[src/rtl/lock_pkg.sv]
// Shared definitions for the combination-lock slice: sequencer state encoding,
// 7-segment constants and the digit-to-segment decoder used by the sequencer and the lock FSM.
package lock_pkg;

  typedef enum logic [2:0] {
    IDLE   = 3'd0,
    SETUP  = 3'd1,
    STROBE = 3'd2,
    GAP    = 3'd3,
    DONE   = 3'd4
  } seq_state_e;

  // Segments are active-low, ordered {g,f,e,d,c,b,a}.
  localparam logic [6:0] SEG_BLANK = 7'b1111111;
  localparam logic [6:0] SEG_D     = 7'b0100001;

  function automatic logic [6:0] seg7_digit(input logic [3:0] d);
    logic [6:0] seg;
    case (d)
      4'd0:    seg = 7'b1000000;
      4'd1:    seg = 7'b1111001;
      4'd2:    seg = 7'b0100100;
      4'd3:    seg = 7'b0110000;
      4'd4:    seg = 7'b0011001;
      4'd5:    seg = 7'b0010010;
      4'd6:    seg = 7'b0000010;
      4'd7:    seg = 7'b1111000;
      4'd8:    seg = 7'b0000000;
      4'd9:    seg = 7'b0010000;
      default: seg = SEG_BLANK;
    endcase
    return seg;
  endfunction

endpackage

[src/rtl/seg7_decoder.sv]
// Combinational display decode for the sequencer: blank in IDLE, 'd' in DONE,
// otherwise the digit being sent (non-BCD nibbles show blank).
module seg7_decoder
  import lock_pkg::*;
(
  input  seq_state_e state,
  input  logic [3:0] digit,
  output logic [6:0] seg
);

  always_comb begin
    seg = seg7_digit(digit);
    if (state == IDLE) begin
      seg = SEG_BLANK;
    end else if (state == DONE) begin
      seg = SEG_D;
    end
  end

endmodule

[src/rtl/code_sequencer.sv]
// Plays a stored BCD code into the lock's digit-entry port, one active-low insere strobe per digit.
// Optional macro CODE_FAULT_INJECT_EN: corrupt one chosen digit to (digit+1) mod 10.
module code_sequencer
  import lock_pkg::*;
#(
  parameter int                      NUM_DIGITS   = 6,
  parameter logic [4*NUM_DIGITS-1:0] CODE         = 24'h461575,
  parameter int                      SETUP_CYCLES = 2,
  parameter int                      GAP_CYCLES   = 3
) (
  input  logic       clock,
  input  logic       reset_n,
  input  logic       start,
  input  logic       abort,
  input  logic       err_en,
  input  logic [2:0] err_idx,
  output logic [3:0] number,
  output logic       insere,
  output logic       busy,
  output logic       done,
  output logic [2:0] digit_idx,
  output logic [6:0] display_num
);

  localparam int CNT_MAX = (SETUP_CYCLES > GAP_CYCLES) ? SETUP_CYCLES : GAP_CYCLES;
  localparam int CNT_W   = $clog2(CNT_MAX + 1);
  localparam logic [CNT_W-1:0] SETUP_LOAD = CNT_W'(SETUP_CYCLES - 1);
  localparam logic [CNT_W-1:0] GAP_LOAD   = CNT_W'((GAP_CYCLES > 0) ? GAP_CYCLES - 1 : 0);
  localparam logic [2:0]       LAST_IDX   = 3'(NUM_DIGITS - 1);

  seq_state_e       state_q, state_d;
  logic [CNT_W-1:0] cnt_q, cnt_d;
  logic [2:0]       idx_q, idx_d;
  logic [3:0]       number_q, number_d;
  logic             insere_q, insere_d;
  logic             busy_q, busy_d;
  logic             done_q, done_d;
  logic [6:0]       display_q, display_d;
  logic             load_digit, clear_number, advance;
  logic [3:0]       sent_digit;
  logic [3:0]       code_digits [8];

  // Unused slots (index >= NUM_DIGITS) are unreachable; tie them off.
  for (genvar gi = 0; gi < 8; gi++) begin : g_digit
    if (gi < NUM_DIGITS) begin : g_used
      assign code_digits[gi] = CODE[4*gi +: 4];
    end else begin : g_pad
      assign code_digits[gi] = 4'd0;
    end
  end

  always_comb begin
    state_d      = state_q;
    cnt_d        = cnt_q;
    idx_d        = idx_q;
    load_digit   = 1'b0;
    clear_number = 1'b0;
    advance      = 1'b0;
    if (abort) begin
      state_d      = IDLE;
      idx_d        = 3'd0;
      clear_number = 1'b1;
    end else begin
      unique case (state_q)
        IDLE, DONE: begin
          if (start) begin
            state_d    = SETUP;
            cnt_d      = SETUP_LOAD;
            idx_d      = 3'd0;
            load_digit = 1'b1;
          end
        end
        SETUP: begin
          if (cnt_q == '0) state_d = STROBE;
          else             cnt_d   = cnt_q - CNT_W'(1);
        end
        STROBE: begin
          if (GAP_CYCLES > 0) begin
            state_d = GAP;
            cnt_d   = GAP_LOAD;
          end else begin
            advance = 1'b1;
          end
        end
        GAP: begin
          if (cnt_q == '0) advance = 1'b1;
          else             cnt_d   = cnt_q - CNT_W'(1);
        end
        default: state_d = IDLE;
      endcase
      if (advance) begin
        if (idx_q == LAST_IDX) begin
          state_d = DONE;
        end else begin
          state_d    = SETUP;
          cnt_d      = SETUP_LOAD;
          idx_d      = idx_q + 3'd1;
          load_digit = 1'b1;
        end
      end
    end
  end

`ifdef CODE_FAULT_INJECT_EN
  logic       start_seq;
  logic       err_en_q, err_en_d;
  logic [2:0] err_idx_q, err_idx_d;
  logic [4:0] bumped;

  // Fault request is latched only when a sequence is actually launched.
  assign start_seq = !abort && start && (state_q == IDLE || state_q == DONE);
  assign err_en_d  = start_seq ? err_en  : err_en_q;
  assign err_idx_d = start_seq ? err_idx : err_idx_q;
  assign bumped    = {1'b0, code_digits[idx_d]} + 5'd1;
  assign sent_digit = (err_en_d && (err_idx_d == idx_d))
                    ? ((bumped >= 5'd10) ? 4'(bumped - 5'd10) : bumped[3:0])
                    : code_digits[idx_d];

  always_ff @(posedge clock or negedge reset_n) begin
    if (!reset_n) begin
      err_en_q  <= 1'b0;
      err_idx_q <= 3'd0;
    end else begin
      err_en_q  <= err_en_d;
      err_idx_q <= err_idx_d;
    end
  end
`else
  logic unused_fault;
  assign unused_fault = ^{err_en, err_idx};
  assign sent_digit   = code_digits[idx_d];
`endif

  assign number_d = clear_number ? 4'd0 : (load_digit ? sent_digit : number_q);
  assign insere_d = (state_d != STROBE);
  assign busy_d   = (state_d == SETUP) || (state_d == STROBE) || (state_d == GAP);
  assign done_d   = (state_d == DONE);

  seg7_decoder u_seg7 (
    .state (state_d),
    .digit (number_d),
    .seg   (display_d)
  );

  always_ff @(posedge clock or negedge reset_n) begin
    if (!reset_n) begin
      state_q   <= IDLE;
      cnt_q     <= '0;
      idx_q     <= 3'd0;
      number_q  <= 4'd0;
      insere_q  <= 1'b1;
      busy_q    <= 1'b0;
      done_q    <= 1'b0;
      display_q <= SEG_BLANK;
    end else begin
      state_q   <= state_d;
      cnt_q     <= cnt_d;
      idx_q     <= idx_d;
      number_q  <= number_d;
      insere_q  <= insere_d;
      busy_q    <= busy_d;
      done_q    <= done_d;
      display_q <= display_d;
    end
  end

  assign number      = number_q;
  assign insere      = insere_q;
  assign busy        = busy_q;
  assign done        = done_q;
  assign digit_idx   = idx_q;
  assign display_num = display_q;

endmodule

[config.mk]
export PLATFORM = asap7
export DESIGN_NAME = code_sequencer
export DESIGN_NICKNAME = d
export VERILOG_FILES = /design/src/rtl/lock_pkg.sv /design/src/rtl/seg7_decoder.sv /design/src/rtl/code_sequencer.sv
export SDC_FILE = /design/constraint.sdc
export NUM_CORES = 1
export LEC_CHECK = 0
export CAP_MARGIN = 20
export CORE_ASPECT_RATIO = 0.9
export CORE_UTILIZATION = 45
export CORNER = BC
export CTS_CLUSTER_DIAMETER = 20
export DETAILED_ROUTE_END_ITERATION = 10
export DONT_BUFFER_PORTS = 1
export SLEW_MARGIN = 20
export SYNTH_ARGS = -nofsm -noshare
export SYNTH_HDL_FRONTEND = slang
export SYNTH_SLANG_ARGS = --single-unit
export TNS_END_PERCENT = 100
[constraint.sdc]
# times in ps, capacitances in fF
create_clock -name clock -period 460 [get_ports clock]
set_input_delay 23 -clock clock [delete_from_list [all_inputs] [get_ports clock]]
set_output_delay 23 -clock clock [all_outputs]
set_load 2 [all_outputs]
==> reports/results.ini, run 1 <==
[run_status]
status = finished clean

[synth]
yosys.area_share.simple_pct = 22.6
synth_commonest_cells = 22 x INVx1, 21 x DFFASRHQNx1, 12 x AO21x1, 9 x OA21x2
synthFlopType = DFFASRHQNx1
ys_async_sr_fraction_pct = 100
ys_seq_area_share_pct = 40.7
synth_comb_area_leader = compound AO/OA/AOI/OAI gates
synth_xor_area_share_pct = 1.64
syn_avg_cell_area_um2 = 0.134
synth_cell_type_count = 35
synth.area.top_cells = DFFASRHQNx1 41%, AO21x1 5.4%, INVx1 4.9%, OA21x2 4.7%, AND2x2 3.1%
synth_fa_ha_area_share_pct = 0
synth_most_common_cell = INVx1
synth_seq_cells = 21
synth-compound-area-share_pct = 23.7
yosysTopAreaCellShare_pct = 40.7
ys_warn_count = 1
synth_area_um2 = 19.5
synth_cells = 146
yosysTopAreaCell = DFFASRHQNx1

[global_route]
grt_usage_pct = 6.06
grt_pass1_vias = 1216
overflow = 0
grt_max_degree = 22
grt_pass1_wl_um = 567

[die]
initial_core_util_pct = 47.6
rows = 22
ios = 25
die_h_um = 8.25
dieArea_um2 = 73.8
core_um2 = 41.1
die_w_um = 8.95

[worst_setup_path]
cp_max_fo = 13
cp.required_ps = 483
crit_arrival_ps = 297
crit_path_end_kind = register
critPathKind = reg2reg
worst_setup_path_start_kind = register

[finish]
nets = 177
syn_to_final_growth_pct = 10.7
drive_gt1_share_pct = 29.2
antenna_cells = 0

[placed_design]
dp_hpwl_um = 257
portBuffers = 0
gp_congestion = 0.485
post-place-ws_ps = 197

[pwr]
ir_worst_vdd_v = 0.00209
p_sw_w = 0.0000790
p_sw_share_pct = 39.9
comb_power_share_pct = 40.8
seqPwrFrac_pct = 42.5
p_int_w = 0.000119
clock_power_share_pct = 16.7
leakage_nw = 10.3
p_per_area_mw_per_mm2 = 9150

[timing]
slew_headroom_pct = 72.9
setup_viol = 0
finClkSkew_ps = 2.95
worst_pin_slew_ps = 86.8
period_share_pct = 59.5
max_freq_ghz = 3.66
finalWorstSetupSlack_ps = 186
period_needed_ps = 274
timing_hold_violations_final = 0
slew_violations = 0
rsz0062_at_grt = false
tns_ps = 0

[clock_tree]
htree_levels = 1
cts_num_sinks = 21
path_clk_slew_ps = 28
cts_made_buffers = 3
cts_tree = done
clk_path_buf_depth = 2
ctsRootBufferMaster = BUFx2
clk_latency_ps = 36
postCtsSetupRepairBufs = 0

[detailed_routing]
drt-wirelength-per-cell_um = 1.65
num_vias = 1351
ant_nets = 0
drt_iter0_drc = 34
vias_per_cell = 6.37
dr.pass1.iters = 3
wl_um = 349
drc = 0

[min_path]
min_path_type = in2reg

[flow_run]
drv_cap = 0

==> power by group through the flow <==
stage	Sequential, W	Combinational (W)	Clock [W]
floorplan	0.0000827	0.0000775	0
global placement	0.0000857	0.0000775	0
detailed placement	0.0000861	0.0000780	0
CTS	0.0000842	0.0000810	0.0000343
global route	0.0000851	0.0000844	0.0000361
finish	0.0000841	0.0000807	0.0000331
==> kinds of logic after synthesis <==
logic type	after synthesis
xor gates and xnor gates	2
and+or+nand+nor	46
DFF	21
AOI/OAI and AO/OA	40
buffers and inverters	36
other	1
==> final timing paths <==
kind	from	to	slack, ps	depth (start not counted)
max in group asynchronous	reset_n	insere$_DFF_PN1_	415	2
setup reg to reg	state_q[0]$_DFF_PN0_	display_num[3]$_DFF_PN1_	186	7
setup / recovery	state_q[0]$_DFF_PN0_	display_num[3]$_DFF_PN1_	186	7
min in group asynchronous	reset_n	number[2]$_DFF_PN0_	5	2
hold reg to reg	cnt_q[0]$_DFFE_PN0N_	cnt_q[0]$_DFFE_PN0N_	54	1
hold / removal	abort	done$_DFF_PN0_	3	2
==> layout make-up <==
cell class | instances | area (µm²)
clock buffer | 3 | 0.219
clock inverter | 1 | 0.0875
multi-input combinational | 88 | 9.36
sequential | 21 | 7.96
timing repair buffer | 4 | 0.292
fill | 232 | 19.4
tap | 44 | 1.28
tie | 21 | 0.919
inverter | 30 | 1.50
==> stage by stage <==
stage | hold slack (ps) | total power [W] | cells | utilization (%) | cell area, µm²
6_report | 3.21 | 0.000198 | 212 | 52.7 | 21.6
5_1_grt | 1.66 | 0.000206 | 212 | 52.7 | 21.6
3_3_place_gp | 1.46 | 0.000163 | 204 | 51.2 | 21.0
4_1_cts | 0.564 | 0.000199 | 212 | 52.7 | 21.6
3_5_place_dp | 1.21 | 0.000164 | 204 | 51.2 | 21.0
2_1_floorplan | -2.79 | 0.000160 | 166 | - | 20.4
==> what timing repair did <==
item | 4_1_cts | 5_1_grt
hold buffers | 4 | 0
endpoints found under the setup margin | 0 | 0
hold endpoints to repair | 27 | 0
resized for setup | 0 | 0
==> registers in the layout, indices dropped and copies added, names as in the netlist <==
register / flops
done: 1
insere: 1
cnt_q: 2
state_q: 2
digit_idx: 3
busy: 1
number: 4
display_num: 7
==> cells in the final DEF (no fill, tap or decap), drive strengths merged <==
| master | count |
|---|---|
| OA21 | 9 |
| AOI221 | 1 |
| OR2 | 6 |
| AND5 | 1 |
| NAND2 | 7 |
| NOR2 | 5 |
| AO31 | 1 |
| OR3 | 5 |
| OA31 | 1 |
| AND2 | 7 |
| INV | 31 |
| AO22 | 1 |
| DFFASRHQN | 21 |
| OAI21 | 1 |
| BUF | 7 |
| AOI211 | 1 |
| OR5 | 1 |
| OA211 | 3 |
| OR4 | 5 |
| AO32 | 3 |
| AOI21 | 4 |
| TIEHI | 21 |
| AO221 | 1 |
| OAI22 | 1 |
| AO21 | 13 |
| AND4 | 3 |
| XOR2 | 2 |
| AND3 | 6 |
==> worst max-delay path, cell delays in order, from the launching register on <==
cell and delay (ps):
DFFASRHQNx1 71, INVx5 9, AND5x2 33, OA211x2 39
AOI211x1 39, AND3x1 28, AO21x1 16, AO22x2 18
==> layer usage <==
metal	global-route usage [%]	wire, µm	part of all wire, %
M5	1.71	8	2.3
M6	0	0	0
M2	14.4	132	38
M3	10.9	160	46
M4	2.79	49	14
M7	0	0	0
Power figures use the tool's default switching activity.
==> run 2: changes to the inputs <==
--- a/config.mk
+++ b/config.mk
@@ -5,6 +5,7 @@
 export SDC_FILE = /design/constraint.sdc
 export NUM_CORES = 1
 export LEC_CHECK = 0
+export ABC_AREA = 1
 export CAP_MARGIN = 20
 export CORE_ASPECT_RATIO = 0.9
 export CORE_UTILIZATION = 45
==> constraint.sdc (replaced) <==
# times in ps, capacitances in fF
create_clock -name clock -period 280 [get_ports clock]
set_input_delay 14 -clock clock [delete_from_list [all_inputs] [get_ports clock]]
set_output_delay 14 -clock clock [all_outputs]
set_load 2 [all_outputs]
==> run 2 against run 1 <==
  * Synthesized cell count up 15%
  * Combinational power grew to 2.7 times the previous value
  * Flip-flop and latch count did not move
  * Synthesized area grew 15%
  * Sequential share of layout area shrank 6.2 points
  * First-iteration DRC count shrank 38%
  * Sequential power up 81%
  * Fmax up 0.24%
  * Die area up 11%
  * Critical endpoint is now display_num[1]$_DFF_PN1_
  * Largest power group is now combinational cells
==> reports/results.ini, run 2 <==
[clock_tree]
cts_made_buffers = 3  ; unchanged
cts_tree = done  ; unchanged
htree_levels = 1  ; unchanged
cts_num_sinks = 21  ; unchanged
cts_resized = 0  ; unchanged
path_clk_slew_ps = 31  ; was 28 ps
ctsRootBufferMaster = BUFx2  ; unchanged
clk_latency_ps = 37  ; was 36 ps
clk_path_buf_depth = 2  ; unchanged

[placed_design]
post-place-ws_ps = 9.99  ; was 197 ps
dp_cells = 236  ; was 204
gp_congestion = 0.543  ; was 0.485
portBuffers = 0  ; unchanged
dp_hpwl_um = 298  ; was 257 µm

[worst_setup_path]
worst_setup_path_start_kind = register  ; unchanged
max_stage_delay_ps = 57  ; was 71 ps
path_buf_inv = 3  ; was 1
cp_max_fo = 8  ; was 13
crit_arrival_ps = 299  ; was 297 ps
crit_path_frequent_cell = NOR2x2
cp_top_family = simple AND/OR/NAND/NOR gates  ; was compound AO/OA/AOI/OAI gates
crit_path_end_kind = register  ; unchanged
cp_cell_sequence = BUFx3 -> NAND2x2 -> NOR2x2 -> INVx5 -> AOI21x1 -> NOR2x1 -> NOR2x1 -> NAND2x1 -> NOR2x2 -> NOR2x2 -> INVx2 -> OAI21x1 -> OR2x2 -> AOI21x1  ; was INVx5 -> AND5x2 -> OA211x2 -> AOI211x1 -> AND3x1 -> AO21x1 -> AO22x2
critPathKind = reg2reg  ; unchanged
cp_slowest_cell = DFFASRHQNx1  ; unchanged
cp.required_ps = 306  ; was 483 ps

[timing]
tns_ps = 0  ; unchanged
period_needed_ps = 273  ; was 274 ps
slew_headroom_pct = 79.9  ; was 72.9%
finalWorstSetupSlack_ps = 7.13  ; was 186 ps
timing_hold_violations_final = 0  ; unchanged
rsz0062_at_grt = false  ; unchanged
setup_viol = 0  ; unchanged
period_share_pct = 97.5  ; was 59.5%
worst_pin_slew_ps = 64.5  ; was 86.8 ps
finClkSkew_ps = 3.96  ; was 2.95 ps
max_freq_ghz = 3.66  ; about the same
slew_violations = 0  ; unchanged

[synth]
synth_xor_area_share_pct = 0.716  ; was 1.64%
syn_avg_cell_area_um2 = 0.133  ; was 0.134 µm²
synthFlopType = DFFASRHQNx1  ; unchanged
synth_fa_ha_area_share_pct = 0  ; unchanged
synth.area.top_cells = DFFASRHQNx1 36%, OAI21x1 8.8%, AOI21x1 7.8%, NAND2x1 6.6%, NOR2x1 6.6%  ; was DFFASRHQNx1 41%, AO21x1 5.4%, INVx1 4.9%, OA21x2 4.7%, AND2x2 3.1%
yosys.area_share.simple_pct = 30.1  ; was 22.6%
synth_comb_area_leader = simple AND/OR/NAND/NOR gates  ; was compound AO/OA/AOI/OAI gates
ys_seq_area_share_pct = 35.5  ; was 40.7%
synth_most_common_cell = INVx1  ; unchanged
ys_async_sr_fraction_pct = 100  ; unchanged
synth_area_um2 = 22.4  ; was 19.5 µm²
synth_cells = 168  ; was 146
yosysTopAreaCellShare_pct = 35.5  ; was 40.7%
synth_commonest_cells = 24 x INVx1, 21 x DFFASRHQNx1, 17 x NAND2x1, 17 x NOR2x1, 17 x OAI21x1  ; was 22 x INVx1, 21 x DFFASRHQNx1, 12 x AO21x1, 9 x OA21x2
synth_seq_cells = 21  ; unchanged
yosysTopAreaCell = DFFASRHQNx1  ; unchanged
ys_warn_count = 1  ; unchanged
synth_cell_type_count = 29  ; was 35
synth-compound-area-share_pct = 23.2  ; was 23.7%

[detailed_routing]
wl_um = 388  ; was 349 µm
drt-wirelength-per-cell_um = 1.53  ; was 1.65 µm
drc = 0  ; unchanged
dr.pass1.iters = 2  ; was 3
drt-m2-wl_um = 163  ; was 132 µm
wl_m3_um = 182  ; was 160 µm
vias_per_cell = 5.79  ; was 6.37
ant_nets = 0  ; unchanged
drt_iter0_drc = 21  ; was 34
num_vias = 1471  ; was 1351
wl_m4_um = 27  ; was 49 µm

[die]
rows = 24  ; was 22
ios = 25  ; unchanged
die_h_um = 8.69  ; was 8.25 µm
die_w_um = 9.44  ; was 8.95 µm
dieArea_um2 = 82.1  ; was 73.8 µm²
core_um2 = 47.9  ; was 41.1 µm²
initial_core_util_pct = 46.7  ; was 47.6%

[finish]
final_common_cell = INVx1  ; unchanged
antenna_cells = 0  ; unchanged
drive_gt1_share_pct = 28.6  ; was 29.2%
syn_to_final_growth_pct = 16.1  ; was 10.7%
largest_reg_flops = 7  ; unchanged
nets = 215  ; was 177
n_fill_cell = 264  ; was 232
finalNonFillerCells = 254  ; was 212
final_cell_mix = 24 x INVx1, 21 x DFFASRHQNx1, 21 x TIEHIx1  ; was 22 x INVx1, 21 x DFFASRHQNx1, 21 x TIEHIx1, 12 x AO21x1, 9 x OA21x2

[global_route]
grt_usage_pct = 5.99  ; was 6.06%
grt_max_degree = 14  ; was 22
overflow = 0  ; unchanged
grt_pass1_vias = 1343  ; was 1216
grt_pass1_wl_um = 629  ; was 567 µm

[pwr]
comb_power_share_pct = 50.9  ; was 40.8%
ir_worst_vdd_v = 0.00275  ; was 0.00209 V
leakage_nw = 13.7  ; was 10.3 nW
p_sw_w = 0.000197  ; was 0.0000790 W
p_per_area_mw_per_mm2 = 16300  ; was 9150 mW/mm²
seqPwrFrac_pct = 35.7  ; was 42.5%
p_int_w = 0.000227  ; was 0.000119 W
p_sw_share_pct = 46.5  ; was 39.9%
clock_power_share_pct = 13.3  ; was 16.7%

[min_path]
min_path_type = in2reg  ; unchanged

[run_status]
status = finished clean  ; unchanged

[flow_run]
drv_cap = 0  ; unchanged

-- run 2: worst paths after layout --
check | end | slack, ps | from | cells past startpoint
min in group asynchronous | display_num[6]$_DFF_PN1_ | 11 | reset_n | 4
worst min-delay path | state_q[0]$_DFF_PN0_ | 3 | abort | 2
worst max-delay path | display_num[1]$_DFF_PN1_ | 7 | state_q[0]$_DFF_PN0_ | 14
max in group asynchronous | digit_idx[1]$_DFF_PN0_ | 221 | reset_n | 5
worst max register to register | display_num[1]$_DFF_PN1_ | 7 | state_q[0]$_DFF_PN0_ | 14
worst min register to register | cnt_q[1]$_DFFE_PN0N_ | 56 | cnt_q[1]$_DFFE_PN0N_ | 2
-- run 2: kinds of logic after synthesis --
kind of cell,after synthesis
AO/OA/AOI/OAI,45
XOR/XNOR,1
buffers and inverters,40
flip-flops,21
other,1
AND/OR/NAND/NOR,60
-- run 2: metal layers --
layer / track usage [%] / share of wire [%] / vias to the layer above
M1: - / - / 576
M2: 14.6 / 42 / 820
M3: 10.8 / 47 / 61
M4: 2.01 / 7.0 / 14
M5: 1.96 / 3.6 / 0
M6: 0 / 0 / 0
M7: 0 / 0 / -
-- run 2: final cells by class --
cell class	count	area [µm²]	share of cell area [%]
Clock buffer	3	0.219	0.841
Clock inverter	1	0.0875	0.336
Inverter	34	1.71	6.56
Multi-Input combinational cell	106	12.1	46.5
Sequential cell	21	7.96	30.6
Tap cell	48	1.40	5.38
Tie cell	21	0.919	3.53
Timing Repair Buffer	20	1.63	6.28
-- run 2: power by group through the flow --
stage | clock network [W] | logic (W) | registers, W
floorplan | 0 | 0.000187 | 0.000157
finish | 0.0000565 | 0.000216 | 0.000152
detailed placement | 0 | 0.000204 | 0.000156
CTS | 0.0000582 | 0.000210 | 0.000153
global route | 0.0000620 | 0.000226 | 0.000153
global placement | 0 | 0.000204 | 0.000156
-- run 2: what timing repair did --
action,CTS,global route
setup buffers,0,6
endpoints found under the setup margin,0,2
endpoints found under the hold margin,33,0
hold buffers,8,0
-- run 2: worst register-to-register path: cells and delay by family, from the launching register on --
kind | cells | stage delay [ps]
simple gates | 8 | 120
flops | 1 | 57
buf+inv | 3 | 47
compound gates | 3 | 38
-- run 2: metrics by stage --
stage	area, µm²	power [W]	hold WS [ps]	util, %
6_report	26.0	0.000424	2.68	54.3
5_1_grt	26.0	0.000441	1.16	54.3
4_1_cts	25.5	0.000422	3.26	53.2
3_5_place_dp	24.6	0.000361	-6.72	51.3
3_3_place_gp	24.6	0.000360	-6.78	51.3
2_1_floorplan	23.3	0.000344	-11.8	-
==> run 3: changes to the inputs <==
==> constraint.sdc (replaced) <==
# times in ps, capacitances in fF
create_clock -name clock -period 280 [get_ports clock]
set_input_delay 28 -clock clock [delete_from_list [all_inputs] [get_ports clock]]
set_output_delay 28 -clock clock [all_outputs]
set_load 2 [all_outputs]
==> run 3 against run 2 <==
  * Die area is the same
  * Count of clock-buffer cells in the layout is the same
  * Register-to-register slack is essentially flat
  * Cell count shrank 3.5%
  * Critical endpoint unchanged
  * Flip-flop and latch count is the same
  * Largest cell class unchanged
  * Design area shrank 2.7%
  * Wire length shrank 4.9%
==> reports/results.ini, run 3 (synthesis results as in run 2) <==
[run_status]
status = finished clean  ; unchanged

[timing]
rsz0062_at_grt = false  ; unchanged
timing_hold_violations_final = 0  ; unchanged
tns_ps = 0  ; unchanged
slew_violations = 0  ; unchanged
finalWorstSetupSlack_ps = 6.54  ; was 7.13 ps
worst_pin_slew_ps = 76.8  ; was 64.5 ps
timing.hold.ws_ps = 0.717  ; was 2.68 ps
period_needed_ps = 273  ; about the same
period_share_pct = 97.7  ; was 97.5%
max_freq_ghz = 3.66  ; about the same
finClkSkew_ps = 3.24  ; was 3.96 ps
setup_viol = 0  ; unchanged
slew_headroom_pct = 76.0  ; was 79.9%

[worst_setup_path]
cp_top_family = simple AND/OR/NAND/NOR gates  ; unchanged
crit_path_end_kind = register  ; unchanged
cp_max_fo = 8  ; unchanged
crit_path_frequent_cell = NOR2x2  ; unchanged
reg2reg_slack_ps = 7  ; about the same
cp_cell_sequence = BUFx3 -> NAND2x2 -> NOR2x2 -> INVx5 -> AOI21x1 -> NOR2x1 -> NOR2x1 -> NAND2x1 -> NOR2x2 -> NOR2x2 -> INVx2 -> OAI21x1 -> OR2x2 -> AOI21x1  ; unchanged
worst_setup_path_start_kind = register  ; unchanged
path_buf_inv = 3  ; unchanged
critPathKind = reg2reg  ; unchanged
crit_arrival_ps = 297  ; was 299 ps
cp.required_ps = 304  ; was 306 ps
cp_slowest_cell = DFFASRHQNx1  ; unchanged
max_stage_delay_ps = 56  ; was 57 ps

[clock_tree]
clk_path_buf_depth = 2  ; unchanged
path_clk_slew_ps = 31  ; about the same
cts_tree = done  ; unchanged
htree_levels = 1  ; unchanged
cts_made_buffers = 3  ; unchanged
clk_latency_ps = 36  ; was 37 ps
ctsRootBufferMaster = BUFx2  ; unchanged
cts_num_sinks = 21  ; unchanged

[min_path]
min_path_type = in2reg  ; unchanged

[detailed_routing]
drt_iter0_drc = 34  ; was 21
vias_per_cell = 5.69  ; was 5.79
wl_m4_um = 29  ; was 27 µm
num_vias = 1394  ; was 1471
wl_m3_um = 173  ; was 182 µm
dr.pass1.iters = 3  ; was 2
ant_nets = 0  ; unchanged
drt-wirelength-per-cell_um = 1.51  ; was 1.53 µm
drc = 0  ; unchanged
wl_um = 369  ; was 388 µm
drt-m2-wl_um = 152  ; was 163 µm

[global_route]
grt_pass1_wl_um = 613  ; was 629 µm
grt_usage_pct = 5.86  ; was 5.99%
overflow = 0  ; unchanged
grt_max_degree = 22  ; was 14
grt_pass1_vias = 1337  ; was 1343

[finish]
final_cell_mix = 24 x INVx1, 21 x DFFASRHQNx1, 21 x TIEHIx1  ; unchanged
nets = 206  ; was 215
fin_util_pct = 52.8  ; was 54.3%
syn_to_final_growth_pct = 12.9  ; was 16.1%
n_fill_cell = 287  ; was 264
final_common_cell = INVx1  ; unchanged
antenna_cells = 0  ; unchanged
drive_gt1_share_pct = 25.4  ; was 28.6%
largest_reg_flops = 7  ; unchanged

[pwr]
p_sw_w = 0.000197  ; about the same
comb_power_share_pct = 50.7  ; was 50.9%
p_sw_share_pct = 46.6  ; was 46.5%
ir_worst_vdd_v = 0.00274  ; was 0.00275 V
clock_power_share_pct = 13.4  ; was 13.3%
total_power_w = 0.000422  ; was 0.000424 W
seqPwrFrac_pct = 35.9  ; was 35.7%
p_int_w = 0.000225  ; was 0.000227 W
leakage_nw = 12.8  ; was 13.7 nW
p_per_area_mw_per_mm2 = 16700  ; was 16300 mW/mm²

[die]
core_um2 = 47.9  ; unchanged
rows = 24  ; unchanged
dieArea_um2 = 82.1  ; unchanged
die_w_um = 9.44  ; unchanged
die_h_um = 8.69  ; unchanged
ios = 25  ; unchanged
initial_core_util_pct = 46.7  ; unchanged

[placed_design]
post-place-ws_ps = 10.6  ; was 9.99 ps
dp_hpwl_um = 302  ; was 298 µm
portBuffers = 0  ; unchanged
gp_congestion = 0.541  ; was 0.543

[flow_run]
drv_cap = 0  ; unchanged

-- run 3: cell count changes in the layout (fill, tap and decap cells not counted) --
cell / previous run / this run
BUFx2: 11 / 6
BUFx3: 12 / 8
-- run 3: per-stage QoR --
step                      area [µm²]  cells
final                           25.3    245
after global routing            25.3    245
after CTS                       25.1    243
after detailed placement        24.6    236
after global placement          24.6    236
after floorplan                 23.3    188
-- run 3: layout make-up --
cell class                      instances  area, µm²  area share, %
Sequential cell                        21       7.96           31.5
Inverter                               34       1.71           6.74
Clock buffer                            3      0.219          0.865
Timing Repair Buffer                   11      0.919           3.63
Multi-Input combinational cell        106       12.1           47.8
Tie cell                               21      0.919           3.63
Tap cell                               48       1.40           5.53
Clock inverter                          1     0.0875          0.346
-- run 3: worst paths after layout --
kind / from / endpoint / cells after the start
hold / removal: abort / display_num[2]$_DFF_PN1_ / 3
max in group asynchronous: reset_n / display_num[4]$_DFF_PN1_ / 2
hold reg to reg: cnt_q[1]$_DFFE_PN0N_ / cnt_q[1]$_DFFE_PN0N_ / 2
min in group asynchronous: reset_n / busy$_DFF_PN0_ / 2
setup / recovery: state_q[0]$_DFF_PN0_ / display_num[1]$_DFF_PN1_ / 14
setup reg to reg: state_q[0]$_DFF_PN0_ / display_num[1]$_DFF_PN1_ / 14
-- run 3: power groups by stage --
stage	clock [W]	sequential (W)	combinational [W]
detailed placement	0	0.000156	0.000205
CTS	0.0000574	0.000153	0.000209
global route	0.0000607	0.000153	0.000225
floorplan	0	0.000157	0.000187
finish	0.0000567	0.000151	0.000214
global placement	0	0.000156	0.000204
-- run 3: worst reg2reg max path, delay by kind of cell, from the launching register on --
| family | cells | stage delay [ps] |
|---|---|---|
| flip-flops | 1 | 56 |
| AO/OA/AOI/OAI | 3 | 39 |
| buffers and inverters | 3 | 46 |
| AND/OR/NAND/NOR | 8 | 120 |
-- run 3: per-layer routing --
metal / track usage, % / part of all wire [%] / vias to the layer above
M3: 10.8 / 47 / 53
M1: - / - / 558
M5: 1.81 / 3.8 / 0
M7: 0 / 0 / -
M2: 14.0 / 41 / 768
M4: 2.06 / 7.9 / 15
M6: 0 / 0 / 0
-- run 3: what timing repair did --
action	in CTS	in global routing
setup buffers	0	2
setup endpoints to repair	0	1
gates resized for setup	0	0
hold buffers	3	0
endpoints found under the hold margin	28	0
